[src/rtl/rcon_sched.sv]
// AES round-constant scheduler for AES-128/192/256 key expansion, forward and inverse.
// Tracks the round index and the RCON of the next consuming round for the key datapath.
module rcon_sched #(
  parameter logic [7:0]  POLY  = 8'h1B,
  parameter int unsigned CNT_W = 4
) (
  input  logic             ClkxCI,
  input  logic             RstxBI,
  input  logic             StartxSI,
  input  logic [1:0]       KeySizexSI,
  input  logic             DecxSI,
  input  logic             NextxSI,
  input  logic             ActivexSI,
  output logic [7:0]       RCONxDO,
  output logic             RconValidxSO,
  output logic [CNT_W-1:0] RoundxDO,
  output logic             BusyxSO,
  output logic             LastRoundxSO,
  output logic             PenultRoundxSO,
  output logic             FinishedxSO
);

  typedef enum logic [1:0] {
    Idle = 2'b00,
    Run  = 2'b01,
    Done = 2'b10
  } state_t;

  localparam logic [1:0] KS_128 = 2'b00;
  localparam logic [1:0] KS_192 = 2'b01;
  localparam logic [1:0] KS_256 = 2'b10;

  // Number of rounds Nr for a (normalised) key size.
  function automatic logic [CNT_W-1:0] numRounds(input logic [1:0] ks);
    logic [CNT_W-1:0] nr;
    case (ks)
      KS_192:  nr = CNT_W'(12);
      KS_256:  nr = CNT_W'(14);
      default: nr = CNT_W'(10);
    endcase
    return nr;
  endfunction

  // RCON of the highest consuming round, the starting point of an inverse walk.
  function automatic logic [7:0] lastRcon(input logic [1:0] ks);
    logic [7:0] rc;
    case (ks)
      KS_192:  rc = 8'h80;
      KS_256:  rc = 8'h40;
      default: rc = 8'h36;
    endcase
    return rc;
  endfunction

  // Does round r draw an RCON for this key size.
  function automatic logic isUsed(input logic [1:0] ks, input logic [CNT_W-1:0] r);
    logic used;
    if (r == '0) begin
      used = 1'b0;
    end else begin
      case (ks)
        KS_192:  used = ((r % CNT_W'(3)) != CNT_W'(2));
        KS_256:  used = ~r[0];
        default: used = 1'b1;
      endcase
    end
    return used;
  endfunction

  function automatic logic [7:0] xtime(input logic [7:0] rc);
    return {rc[6:0], 1'b0} ^ (rc[7] ? POLY : 8'h00);
  endfunction

  // Multiply by x^-1: undo the reduction when the low bit shows it happened.
  function automatic logic [7:0] xtimeInv(input logic [7:0] rc);
    return rc[0] ? (((rc ^ POLY) >> 1) | 8'h80) : (rc >> 1);
  endfunction

  state_t           StatexDP, StatexDN;
  logic [1:0]       KeySizexDP, KeySizexDN;
  logic             DecxSP, DecxSN;
  logic [CNT_W-1:0] RoundxDP, RoundxDN;
  logic [7:0]       RcxDP, RcxDN;

  logic             usedCur;
  logic [CNT_W-1:0] nrCur;
  logic [CNT_W-1:0] termRound;
  logic             atTerm;
  logic [1:0]       ksLoad;

  assign usedCur   = isUsed(KeySizexDP, RoundxDP);
  assign nrCur     = numRounds(KeySizexDP);
  assign termRound = DecxSP ? '0 : nrCur;
  assign atTerm    = (RoundxDP == termRound);
  assign ksLoad    = (KeySizexSI == 2'b11) ? KS_128 : KeySizexSI;

  // State and schedule registers.
  always_ff @(posedge ClkxCI or negedge RstxBI) begin
    if (!RstxBI) begin
      StatexDP   <= Idle;
      KeySizexDP <= KS_128;
      DecxSP     <= 1'b0;
      RoundxDP   <= '0;
      RcxDP      <= 8'h01;
    end else begin
      StatexDP   <= StatexDN;
      KeySizexDP <= KeySizexDN;
      DecxSP     <= DecxSN;
      RoundxDP   <= RoundxDN;
      RcxDP      <= RcxDN;
    end
  end

  // Next-state logic; Start takes priority over Next in every state.
  always_comb begin
    StatexDN   = StatexDP;
    KeySizexDN = KeySizexDP;
    DecxSN     = DecxSP;
    RoundxDN   = RoundxDP;
    RcxDN      = RcxDP;

    if (StartxSI) begin
      StatexDN   = Run;
      KeySizexDN = ksLoad;
      DecxSN     = DecxSI;
      if (DecxSI) begin
        RoundxDN = numRounds(ksLoad);
        RcxDN    = lastRcon(ksLoad);
      end else begin
        RoundxDN = '0;
        RcxDN    = 8'h01;
      end
    end else begin
      case (StatexDP)
        Run: begin
          if (NextxSI) begin
            if (atTerm) begin
              StatexDN = Done;
            end else if (DecxSP) begin
              RoundxDN = RoundxDP - CNT_W'(1);
              if (usedCur) RcxDN = xtimeInv(RcxDP);
            end else begin
              RoundxDN = RoundxDP + CNT_W'(1);
              if (usedCur) RcxDN = xtime(RcxDP);
            end
          end
        end
        default: ;
      endcase
    end
  end

  // Moore decode of the registers; ActivexSI only gates the RCON pair.
  assign BusyxSO        = (StatexDP == Run);
  assign FinishedxSO    = (StatexDP == Done);
  assign RoundxDO       = RoundxDP;
  assign LastRoundxSO   = BusyxSO & atTerm;
  assign PenultRoundxSO = BusyxSO & (DecxSP ? (RoundxDP == CNT_W'(1))
                                            : (RoundxDP == nrCur - CNT_W'(1)));
  assign RconValidxSO   = ActivexSI & BusyxSO & usedCur;
  assign RCONxDO        = RconValidxSO ? RcxDP : 8'h00;

endmodule
[config.mk]
export PLATFORM = ihp-sg13g2
export DESIGN_NAME = rcon_sched
export DESIGN_NICKNAME = d
export VERILOG_FILES = /design/src/rtl/rcon_sched.sv
export SDC_FILE = /design/constraint.sdc
export NUM_CORES = 1
export LEC_CHECK = 0
export BUFFER_PORTS_ARGS = -buffer_cell sg13g2_buf_1
export CAP_MARGIN = 40
export CORE_MARGIN = 20
export CORE_UTILIZATION = 39
export CTS_CLUSTER_DIAMETER = 60
export CTS_CLUSTER_SIZE = 7
export DETAILED_ROUTE_END_ITERATION = 10
export PLACE_DENSITY = 0.69
export SLEW_MARGIN = 25
export SYNTH_ARGS = -nofsm -noshare
export SYNTH_HDL_FRONTEND = slang
export SYNTH_SLANG_ARGS = --single-unit
[constraint.sdc]
create_clock -name ClkxCI -period 3.1 [get_ports ClkxCI]
set_input_delay 0.62 -clock ClkxCI [delete_from_list [all_inputs] [get_ports ClkxCI]]
set_output_delay 0.62 -clock ClkxCI [all_outputs]
set_load 0.1 [all_outputs]
# Word-level counts from Yosys, hierarchy flattened
# Index checks and enable logic that the tools add are counted.
# classes
addsub	3
n_mul	0
n_div	1
n_lt_le_gt_ge	0
eq_ne	12
shifts	0
mux	29
bitwise_logic	7
reduce_logical	8
# op_table
op	count
2-to-1 mux 8 bit	10
2-to-1 mux 4 bit	7
case mux 8 bit (2 select lines)	1
case mux 3 bit (2 select lines)	2
2-to-1 mux 2 bit	5
equality test 2 bit, second input constant	4
equality test 4 bit	2
nonzero test 2 bit	4
subtractor 4 x 1 -> 4 bit, second input constant	2
XOR 8 x 5 -> 8 bit	1
equality test 2 x 1 -> 1 bit, second input constant	3
AND reduction 3 bit	2
2-to-1 mux 5 bit	1
adder 4 x 1 -> 4 bit, second input constant	1
AND 1 bit	4
equality test 4 x 1 -> 1 bit, second input constant	1
logical NOT 4 bit	1
modulo 4 x 2 -> 4 bit, second input constant	1
!= test 4 x 2 -> 1 bit, second input constant	1
NOT 4 bit	1
AND reduction 4 bit	1
2-to-1 mux 1 bit	2
!= test 2 bit, second input constant	1
case mux 1 bit (2 select lines)	1
NOT 1 bit	1
# totals
ff_bits	17
latchBits	0
ramBits	0
romBits	0
in_bits	8
output_inout_bits	17
word_cells	65
memories	0

# Depth between registers and ports, before layout
# Gate-level depths: netlist of the first run.
# depth
ltp_word	10
depth_mapped	8
mapped_depth_nobuf	6

# Worst setup path after synthesis of the first run
# No wires, ideal clock.
# synth_path
path_kind	reg-to-output
startpoint	reg StatexDP[0]
endpoint	out RCONxDO[1]
arrival_time_ns	2.415
required_time_ns	2.480
slack_ns	0.065
stages_incl_launch_ff	5
path_buffers	0
path_cell_list	dfrbpq_1 nor2b_1 nand2_1 nor2_1 and2_1
# synth_via
elab_chain_len	4
# synth_rtl
item	line_no	rtl
start: declaration	79	state_t StatexDP, StatexDN;
start signal: assignment	100	StatexDP <= Idle;
start signal: assignment	106	StatexDP <= StatexDN;
equality test 2 x 1 -> 1 bit	154	assign BusyxSO = (StatexDP == Run);
net BusyxSO	17	output logic BusyxSO,
AND 1 bit (2 in series)	160	assign RconValidxSO = ActivexSI & BusyxSO & usedCur;
net RconValidxSO	15	output logic RconValidxSO,
2-to-1 mux 8 bit	161	assign RCONxDO = RconValidxSO ? RcxDP : 8'h00;
end: declaration	14	output logic [7:0] RCONxDO,
# The timed path passes the listed nets, and every way through them passes these cells.

# Worst setup path in the final report of the first run
# layout_path
startpoint	reg RoundxDP[0] (netlist: RoundxDO[0])
endpoint	out RCONxDO[2]
# layout_via
elab_chain_len	6
elab_cells_between_ends	8
cone_classes	1 x div; 1 x eq/ne; 3 x mux; 2 x bitwise; 1 x reduce/logical
# layout_rtl
item	line_no	rtl
start: declaration	82	logic [CNT_W-1:0] RoundxDP, RoundxDN;
start signal: assignment	109	RoundxDP <= RoundxDN;
modulo 4 x 2 -> 4 bit	62	KS_192: used = ((r % CNT_W'(3)) != CNT_W'(2));
!= test 4 x 2 -> 1 bit	62	
case mux 1 bit (2 select lines)	61	case (ks)
2-to-1 mux 1 bit *	58	if (r == '0) begin
AND 1 bit *	160	
2-to-1 mux 8 bit *	161	
# Mark *: on every way between the ends. The rest lies on a longest branch, timed or not.

==> results.sh, run 1 <==
export IMPL_slew_headroom=0.760
export IMPL_outcome="complete, no violations"
export IMPL_clk_pin_slew_ns=0.04
export IMPL_synth_top_area_cell="dfrbpq_1"
export IMPL_p_clk_frac=0.131
export IMPL_synthFlopType="dfrbpq_1"
export IMPL_area_growth_pct=8.07
export IMPL_drt_initial_drc_count=44
export IMPL_synth_compound_gate_area_share=0.152
export IMPL_pre_cts_ws_ns=0.864
export IMPL_required_ns=2.48
export IMPL_synth_cells=150
export IMPL_wl_per_cell_um=23.4
export IMPL_synthMuxAreaShare=0.0975
export IMPL_synth_distinct_cells=31
export IMPL_synth_area_sq_um=2270
export IMPL_track_usage=0.0452
export IMPL_final_min_clock_period_ns=2.45
export IMPL_critPathKind="register to output port"
export IMPL_first_pass_iters=4
export IMPL_final_nets=189
export IMPL_leakage_nw=194
export IMPL_drc_errors=0
export IMPL_timing_hold_ws_ns=0.318
export IMPL_cp_arrival_ns=1.83
export IMPL_ys_top_cells_by_area="dfrbpq_1 (37%), mux2_1 (8.0%), o21ai_1 (6.0%), and2_1 (5.2%), a21oi_1 (4.4%)"
export IMPL_start_util=0.417
export IMPL_numPortBuffers=24
export IMPL_grt_max_degree=9
export IMPL_period_share=0.790
export IMPL_cts_hold_buffers=0
export IMPL_synth_xor_xnor_area_share=0.0640
export IMPL_slowest_stage="buf_1"
export IMPL_synthesis_nets=158
export IMPL_synth_simple_area_share=0.241
export IMPL_drive_above_1_share=0.0659
export IMPL_p_switching_uw=343
export IMPL_viasPerCell=5.99
export IMPL_ir_worst_vdd_mv=1.98
export IMPL_seqPwrFrac=0.461
export IMPL_antenna_found_initial=0
export IMPL_crit_path_start_kind="register"
export IMPL_fp_row_count=19
export IMPL_rsz0062_at_grt="false"
export IMPL_drv_fanout=0
export IMPL_grt_first_pass_wirelength_um=6950
export IMPL_maxCapViolCount=0
export IMPL_ios=25
export IMPL_cts_setup_buffers=0
export IMPL_powerDensity_nw_per_um2=362
export IMPL_holdCritPathClass="register to register"
export IMPL_max_freq_mhz=408
export IMPL_clkSinkCount=17
export IMPL_ys_ff_latch=17
export IMPL_syn_avg_cell_area_sq_um=15.1
export IMPL_fin_ws_ns=0.650
export IMPL_overflow=0
export IMPL_intPower_uw=544
export IMPL_synth_comb_area_leader="simple AND/OR/NAND/NOR gates"
export IMPL_cts_resized=0
export IMPL_yosys_area_top_type_share=0.367
export IMPL_h_tree_depth=2
export IMPL_power_frac_comb=0.408
export IMPL_skew_ns=0.00313
export IMPL_via_count=1091
export IMPL_crit_fanout=7
export IMPL_cts_root_buffer="buf_4"
export IMPL_antennaDiodeCount=0
export IMPL_cts_buffer_depth=2
export IMPL_slew_violations=0
export IMPL_placed_cells=174
export IMPL_slowest_delay_ns=0.35
export IMPL_dieHeight_um=116
export IMPL_fin_setup_tns_ns=0
export IMPL_drt_wl_total_um=4270
export IMPL_cts_made_buffers=5
export IMPL_coreArea_sq_um=5450
export IMPL_hold_violations=0
export IMPL_dp_hpwl_um=3330
export IMPL_ant_nets=0
export IMPL_ys_seq_area_frac=0.367
export IMPL_tritoncts="built"
export IMPL_tightest_slew_ns=0.602
export IMPL_grt_pass1_vias=1132
export IMPL_finalSetupViolations=0
export IMPL_yosys_warnings=1
export IMPL_cp_cell_sequence="buf_1 -> buf_1 -> or2_1 -> a21oi_1 -> o21ai_1 -> nand2_2 -> nor2_1 -> and2_1 -> buf_1"
export IMPL_switching_share=0.386
export IMPL_place_congestion=0.520
export IMPL_setup_worst_path_end_class="output port"
export IMPL_taps=0
export IMPL_dieArea_sq_um=13500
export IMPL_crit_path_frequent_cell="buf_1"
export IMPL_instances_no_fill=182
export IMPL_dieWidth_um=116
export IMPL_insertion_delay_ns=0.19
cell type report:
| cell class | instances | area (sq um) |
|---|---|---|
| clock buffers | 5 | 72.6 |
| clock inverters | 3 | 16.3 |
| fillers | 350 | 2990 |
| inverters | 6 | 34.5 |
| multi-input cells | 118 | 1260 |
| flip-flops and latches | 17 | 833 |
| repair buffers | 33 | 240 |
through the flow:
stage / total power, mW / area [sq um] / utilization
floorplan: 0.732 / 2270 / -
CTS: 0.892 / 2450 / 0.450
global placement: 0.767 / 2360 / 0.434
finish: 0.887 / 2450 / 0.450
detailed placement: 0.773 / 2360 / 0.434
global route: 0.931 / 2450 / 0.450
cells in the final DEF, fill, tap and decap left out, types with 4 or more instances in the layout:
cell	synthesis	routed
a21oi_1	11	11
inv_1	5	8
xnor2_1	4	4
and2_1	13	13
nand2_1	8	8
buf_4	4	5
nor3_1	4	4
nor2_1	12	12
nor2b_1	8	8
nand3_1	5	5
mux2_1	10	10
o21ai_1	15	15
xor2_1	6	6
dfrbpq_1	17	17
buf_1	1	33
a21o_1	4	4
a22oi_1	4	4
path summary, 6_finish.rpt:
kind	cells past startpoint	slack [ns]	startpoint	to
worst max-delay path	9	0.65	RoundxDO[0]	RCONxDO[2]
worst min-delay path	2	0.32	StatexDP[1]	StatexDP[1]
worst max register to register	6	1.15	RoundxDO[2]	RcxDP[6]
worst min register to register	2	0.32	StatexDP[1]	StatexDP[1]
max in group asynchronous	2	2.13	RstxBI	KeySizexDP[1]
min in group asynchronous	1	0.69	RstxBI	StatexDP[1]
power by group through the flow:
stage          combinational (mW)  clock (mW)  sequential [mW]
2_1_floorplan               0.303           0            0.429
3_3_place_gp                0.358           0            0.409
3_5_place_dp                0.362           0            0.411
4_1_cts                     0.364       0.120            0.409
5_1_grt                     0.388       0.129            0.414
6_report                    0.362       0.116            0.409
routing by layer:
layer / track usage / wire length [um] / part of all wire
Metal4: 0 / 68 / 0.016
Metal3: 0.0698 / 1880 / 0.44
Metal5: 0 / 0 / 0
Metal2: 0.117 / 2320 / 0.54
synth_stat cells (2+ instances only):
master / n
dfrbpq_1: 17
o21ai_1: 15
and2_1: 13
nor2_1: 12
a21oi_1: 11
mux2_1: 10
nand2_1: 8
nor2b_1: 8
xor2_1: 6
inv_1: 5
nand3_1: 5
a21o_1: 4
a22oi_1: 4
buf_4: 4
nor3_1: 4
xnor2_1: 4
buf_8: 3
mux2_2: 2
nand2_2: 2
nand2b_1: 2
kinds of logic (layout without fill, tap and decap cells):
group	Yosys count	after routing
and+or+nand+nor	61	61
muxes	12	12
DFF	17	17
xor gates and xnor gates	10	10
buffers and inverters	15	47
AOI/OAI and AO/OA	35	35
worst max-delay path: cells and delay by family (launching register included):
| kind | cells | cell delay [ns] |
|---|---|---|
| flip-flops | 1 | 0.21 |
| AND/OR/NAND/NOR | 4 | 0.60 |
| AO/OA/AOI/OAI | 2 | 0.19 |
| buffers and inverters | 3 | 0.66 |
state kept, by name, summed over array words and instances (netlist names):
signal and count:
RoundxDO 4, KeySizexDP 2, StatexDP 2, RcxDP 8
DecxSP 1
(Power assumes the default switching activity.)
==> inputs of run 2 (changes only) <==
Clock period 3.1 ns to 2.5 ns, I/O delays scaled along.
==> run 2 against run 1 <==
Worst setup slack lost 0.26 ns. Die area is the same. Count of clock-buffer cells in the layout is the same. First-iteration DRC count grew 84%. Sequential share of layout area shrank 0.30 points. Critical path depth shrank 1. Sequential power grew 23%. Hold slack gained 0.0084 ns. Routed wire length grew 4.3%. Register-to-register slack lost 0.37 ns. Via count grew 4.6%. Global-route usage grew 0.20 points.
==> results.sh, run 2 (synthesized netlist as in run 1, its figures left out) <==
export IMPL_outcome="complete, no violations"
export IMPL_cp_cell_sequence="buf_1 -> or2_1 -> a21oi_1 -> o21ai_1 -> nand2_2 -> nor2_2 -> and2_1 -> buf_1"
export IMPL_instances_no_fill=184
export IMPL_slew_headroom=0.829
export IMPL_dieHeight_um=116
export IMPL_clk_pin_slew_ns=0.04
export IMPL_via_count=1141
export IMPL_leakage_nw=194
export IMPL_place_congestion=0.529
export IMPL_largest_reg_flops=8
export IMPL_cts_resized=0
export IMPL_critPathBufInv=2
export IMPL_coreArea_sq_um=5450
export IMPL_cts_made_buffers=5
export IMPL_period_share=0.845
export IMPL_critPathKind="register to output port"
export IMPL_ff2ff_setup_slack_ns=0.78
export IMPL_crit_path_start_kind="register"
export IMPL_track_usage=0.0472
export IMPL_crit_fanout=7
export IMPL_cts_hold_buffers=0
export IMPL_antennaDiodeCount=0
export IMPL_antenna_found_initial=0
export IMPL_insertion_delay_ns=0.19
export IMPL_fp_row_count=19
export IMPL_maxCapViolCount=0
export IMPL_max_freq_mhz=474
export IMPL_final_min_clock_period_ns=2.11
export IMPL_ant_nets=0
export IMPL_ir_worst_vdd_mv=3.89
export IMPL_holdCritPathClass="register to register"
export IMPL_viasPerCell=6.20
export IMPL_slew_violations=0
export IMPL_setup_worst_path_end_class="output port"
export IMPL_placed_cells=176
export IMPL_powerDensity_nw_per_um2=447
export IMPL_rsz0062_at_grt="false"
export IMPL_fin_setup_tns_ns=0
export IMPL_path_delay_family="buffers and inverters"
export IMPL_dieWidth_um=116
export IMPL_drc_errors=0
export IMPL_clkSinkCount=17
export IMPL_most_common_layout_cells="buf_1 (35), dfrbpq_1 (17), o21ai_1 (15), and2_1 (13)"
export IMPL_final_common_cell="buf_1"
export IMPL_power_total_mw=1.11
export IMPL_fin_util=0.454
export IMPL_tritoncts="built"
export IMPL_fin_ws_ns=0.388
export IMPL_drv_fanout=0
export IMPL_place_area_sq_um=2390
export IMPL_dieArea_sq_um=13500
export IMPL_drt_wl_total_um=4450
export IMPL_area_growth_pct=9.03
export IMPL_required_ns=2.00
export IMPL_first_pass_iters=4
export IMPL_hold_violations=0
export IMPL_largest_register="RcxDP"
export IMPL_grt_first_pass_wirelength_um=7290
export IMPL_ios=25
export IMPL_grt_pass1_vias=1180
export IMPL_h_tree_depth=2
export IMPL_grt_max_degree=9
export IMPL_drt_initial_drc_count=81
export IMPL_crit_path_frequent_cell="buf_1"
export IMPL_cts_buffer_depth=2
export IMPL_timing_hold_ws_ns=0.326
export IMPL_slowest_stage="buf_1"
export IMPL_skew_ns=0.00421
export IMPL_taps=0
export IMPL_dp_hpwl_um=3500
export IMPL_numPortBuffers=24
export IMPL_drive_above_1_share=0.0761
export IMPL_cp_arrival_ns=1.61
export IMPL_finalSetupViolations=0
export IMPL_wl_per_cell_um=24.2
export IMPL_cts_setup_buffers=0
export IMPL_slowest_delay_ns=0.34
export IMPL_design_area_sq_um=2470
export IMPL_pre_cts_ws_ns=0.593
export IMPL_overflow=0
export IMPL_final_nets=191
export IMPL_start_util=0.417
export IMPL_tightest_slew_ns=0.428
export IMPL_cts_root_buffer="buf_4"
[run 2: cell types whose count changed in the layout (fill, tap and decap cells not counted), sizes merged]
cell  delta
buf      +2
[run 2: per-layer routing]
metal,wire [um],up-vias,GRT usage
Metal1,-,596,-
Metal2,2370,525,0.117
Metal3,2000,20,0.0763
Metal4,81,0,0
Metal5,0,-,0
[run 2: worst paths after layout]
path / from / end / cells past startpoint
worst min register to register: RcxDP[6] / RcxDP[6] / 1
max in group asynchronous: RstxBI / RoundxDO[2] / 3
min in group asynchronous: RstxBI / StatexDP[0] / 1
worst max-delay path: RoundxDO[0] / RCONxDO[2] / 8
worst max register to register: RoundxDO[1] / RcxDP[0] / 8
worst min-delay path: RcxDP[6] / RcxDP[6] / 1
[run 2: layout make-up]
class / instances / area, sq um
Clock inverter: 3 / 16.3
Timing Repair Buffer: 35 / 254
Multi-Input combinational cell: 118 / 1260
Fill cell: 344 / 2970
Clock buffer: 5 / 72.6
Inverter: 6 / 34.5
Sequential cell: 17 / 833
[run 2: power by group]
| part | total, mW | switching [mW] | internal, mW |
|---|---|---|---|
| sequential | 0.505 | 0.0533 | 0.452 |
| combinational | 0.460 | 0.311 | 0.148 |
| clock | 0.142 | 0.0652 | 0.0769 |
| total | 1.11 | 0.430 | 0.677 |
==> inputs of run 3 (changes only) <==
Clock period 2.5 ns to 2.2 ns, I/O delays scaled along.
==> run 3 against run 2 <==
Clock power rose by 11%. Non-clock buffer count fell by 1. Hold slack got worse by 0.0019 ns. Critical path type unchanged. Critical path depth fell by 1. Register-to-register slack got worse by 0.33 ns. Sequential power rose by 15%. Power rose by 15%. Design area rose by 1.5%. Combinational power rose by 15%. Worst setup slack got worse by 0.13 ns. Clock skew fell by 0.0012 ns.
==> results.sh, run 3 (synthesized netlist as in run 1, its figures left out) <==
export IMPL_rsz0062_at_grt="false"
export IMPL_placed_cells=175
export IMPL_numPortBuffers=24
export IMPL_dieWidth_um=116
export IMPL_critPathKind="register to output port"
export IMPL_final_nets=190
export IMPL_wl_metal3_um=1910
export IMPL_design_area_sq_um=2510
export IMPL_largest_register="RcxDP"
export IMPL_overflow=0
export IMPL_area_growth_pct=10.6
export IMPL_required_ns=1.76
export IMPL_skew_ns=0.00304
export IMPL_min_path_cells=1
export IMPL_holdCritStartpoint="StatexDP[0]"
export IMPL_intPower_uw=781
export IMPL_drt_wl_total_um=4270
export IMPL_final_min_clock_period_ns=1.94
export IMPL_power_total_mw=1.27
export IMPL_leakage_nw=194
export IMPL_tightest_slew_ns=0.426
export IMPL_ff2ff_setup_slack_ns=0.45
export IMPL_holdCritPathClass="register to register"
export IMPL_insertion_delay_ns=0.18
export IMPL_seqPwrFrac=0.458
export IMPL_cp_arrival_ns=1.50
export IMPL_crit_path_start_kind="register"
export IMPL_first_pass_iters=4
export IMPL_antenna_found_initial=0
export IMPL_cts_setup_buffers=0
export IMPL_ant_nets=0
export IMPL_power_frac_comb=0.418
export IMPL_period_share=0.883
export IMPL_slowest_delay_ns=0.29
export IMPL_min_to="StatexDP[0]"
export IMPL_dp_hpwl_um=3550
export IMPL_switching_share=0.384
export IMPL_final_common_cell="buf_1"
export IMPL_place_area_sq_um=2420
export IMPL_slowest_stage="buf_1"
export IMPL_fin_util=0.461
export IMPL_route_metal4_wl_um=39
export IMPL_cts_hold_buffers=0
export IMPL_h_tree_depth=2
export IMPL_path_delay_family="buffers and inverters"
export IMPL_p_clk_frac=0.125
export IMPL_cts_resized=0
export IMPL_grt_pass1_vias=1122
export IMPL_timing_rr_end="RcxDP[0]"
export IMPL_cp_cell_sequence="buf_1 -> buf_1 -> nor2_1 -> a221oi_1 -> nor2_1 -> and2_1 -> buf_1"
export IMPL_drv_fanout=0
export IMPL_fp_row_count=19
export IMPL_drc_errors=0
export IMPL_drive_above_1_share=0.175
export IMPL_coreArea_sq_um=5450
export IMPL_instances_no_fill=183
export IMPL_place_congestion=0.532
export IMPL_hold_violations=0
export IMPL_ios=25
export IMPL_worstRegToRegCells=8
export IMPL_fin_setup_tns_ns=0
export IMPL_finalSetupViolations=0
export IMPL_track_usage=0.0442
export IMPL_tritoncts="built"
export IMPL_largest_reg_flops=8
export IMPL_cts_buffer_depth=2
export IMPL_grt_first_pass_wirelength_um=6800
export IMPL_viasPerCell=5.95
export IMPL_p_switching_uw=488
export IMPL_slew_violations=0
export IMPL_r2r_start="RoundxDO[2]"
export IMPL_drt_initial_drc_count=47
export IMPL_outcome="complete, no violations"
export IMPL_most_common_layout_cells="buf_1 (25), dfrbpq_1 (16), o21ai_1 (15), a21oi_1 (11), nor2_1 (11)"
export IMPL_clk_pin_slew_ns=0.04
export IMPL_wl_metal2_um=2320
export IMPL_antennaDiodeCount=0
export IMPL_wl_per_cell_um=23.3
export IMPL_via_count=1088
export IMPL_dieHeight_um=116
export IMPL_start_util=0.417
export IMPL_crit_path_frequent_cell="buf_1"
export IMPL_taps=0
export IMPL_clkSinkCount=17
export IMPL_powerDensity_nw_per_um2=505
export IMPL_ir_worst_vdd_mv=2.29
export IMPL_slew_headroom=0.830
export IMPL_grt_max_degree=9
export IMPL_crit_fanout=6
export IMPL_maxCapViolCount=0
export IMPL_cts_root_buffer="buf_4"
export IMPL_critPathBufInv=3
export IMPL_setup_worst_path_end_class="output port"
export IMPL_dieArea_sq_um=13500
export IMPL_cts_made_buffers=5
export IMPL_max_freq_mhz=515
[run 3: changes by cell type in the layout (fill, tap and decap cells not counted)]
cell	delta
and2_2	+6
buf_1	-10
buf_2	+9
nor3_1	-2
dfrbpq_1	-1
and2_1	-6
dfrbpq_2	+1
nor3_2	+2
[run 3: cell type report]
class / count / area, sq um
clock buffer: 5 / 72.6
clock inverter: 3 / 16.3
fill: 336 / 2940
inverter: 6 / 34.5
multi-input combinational: 118 / 1290
sequential: 17 / 835
timing repair buffer: 34 / 263
[run 3: through the flow]
stage / hold slack (ns) / setup WS (ns)
finish: 0.324 / 0.256
floorplan: 0.289 / 0.0528
CTS: 0.328 / 0.251
global placement: 0.306 / 0.522
detailed placement: 0.318 / 0.460
global route: 0.342 / 0.174
[run 3: worst max path at each step]
stage | slack, ns | depth (start not counted) | end | start
6_report | 0.26 | 7 | LastRoundxSO | RoundxDO[2]
5_1_grt | 0.17 | 7 | LastRoundxSO | RoundxDO[2]
4_1_cts | 0.25 | 7 | LastRoundxSO | RoundxDO[2]
3_5_place_dp | 0.46 | 7 | LastRoundxSO | RoundxDO[2]
3_3_place_gp | 0.52 | 7 | LastRoundxSO | RoundxDO[2]
2_1_floorplan | 0.05 | 7 | RCONxDO[1] | RoundxDO[1]
[run 3: power groups by stage]
| stage | Combinational (mW) | Clock (mW) | Sequential [mW] |
|---|---|---|---|
| floorplan | 0.437 | 0 | 0.606 |
| global placement | 0.520 | 0 | 0.582 |
| detailed placement | 0.533 | 0 | 0.584 |
| CTS | 0.532 | 0.161 | 0.582 |
| global route | 0.567 | 0.173 | 0.589 |
| finish | 0.530 | 0.158 | 0.581 |
[run 3: routing by layer]
| metal | GRT usage | share of wire | up-vias |
|---|---|---|---|
| Metal5 | 0 | 0 | - |
| Metal2 | 0.111 | 0.54 | 488 |
| Metal3 | 0.0703 | 0.45 | 11 |
| Metal4 | 0 | 0.0091 | 0 |
| Metal1 | - | - | 589 |
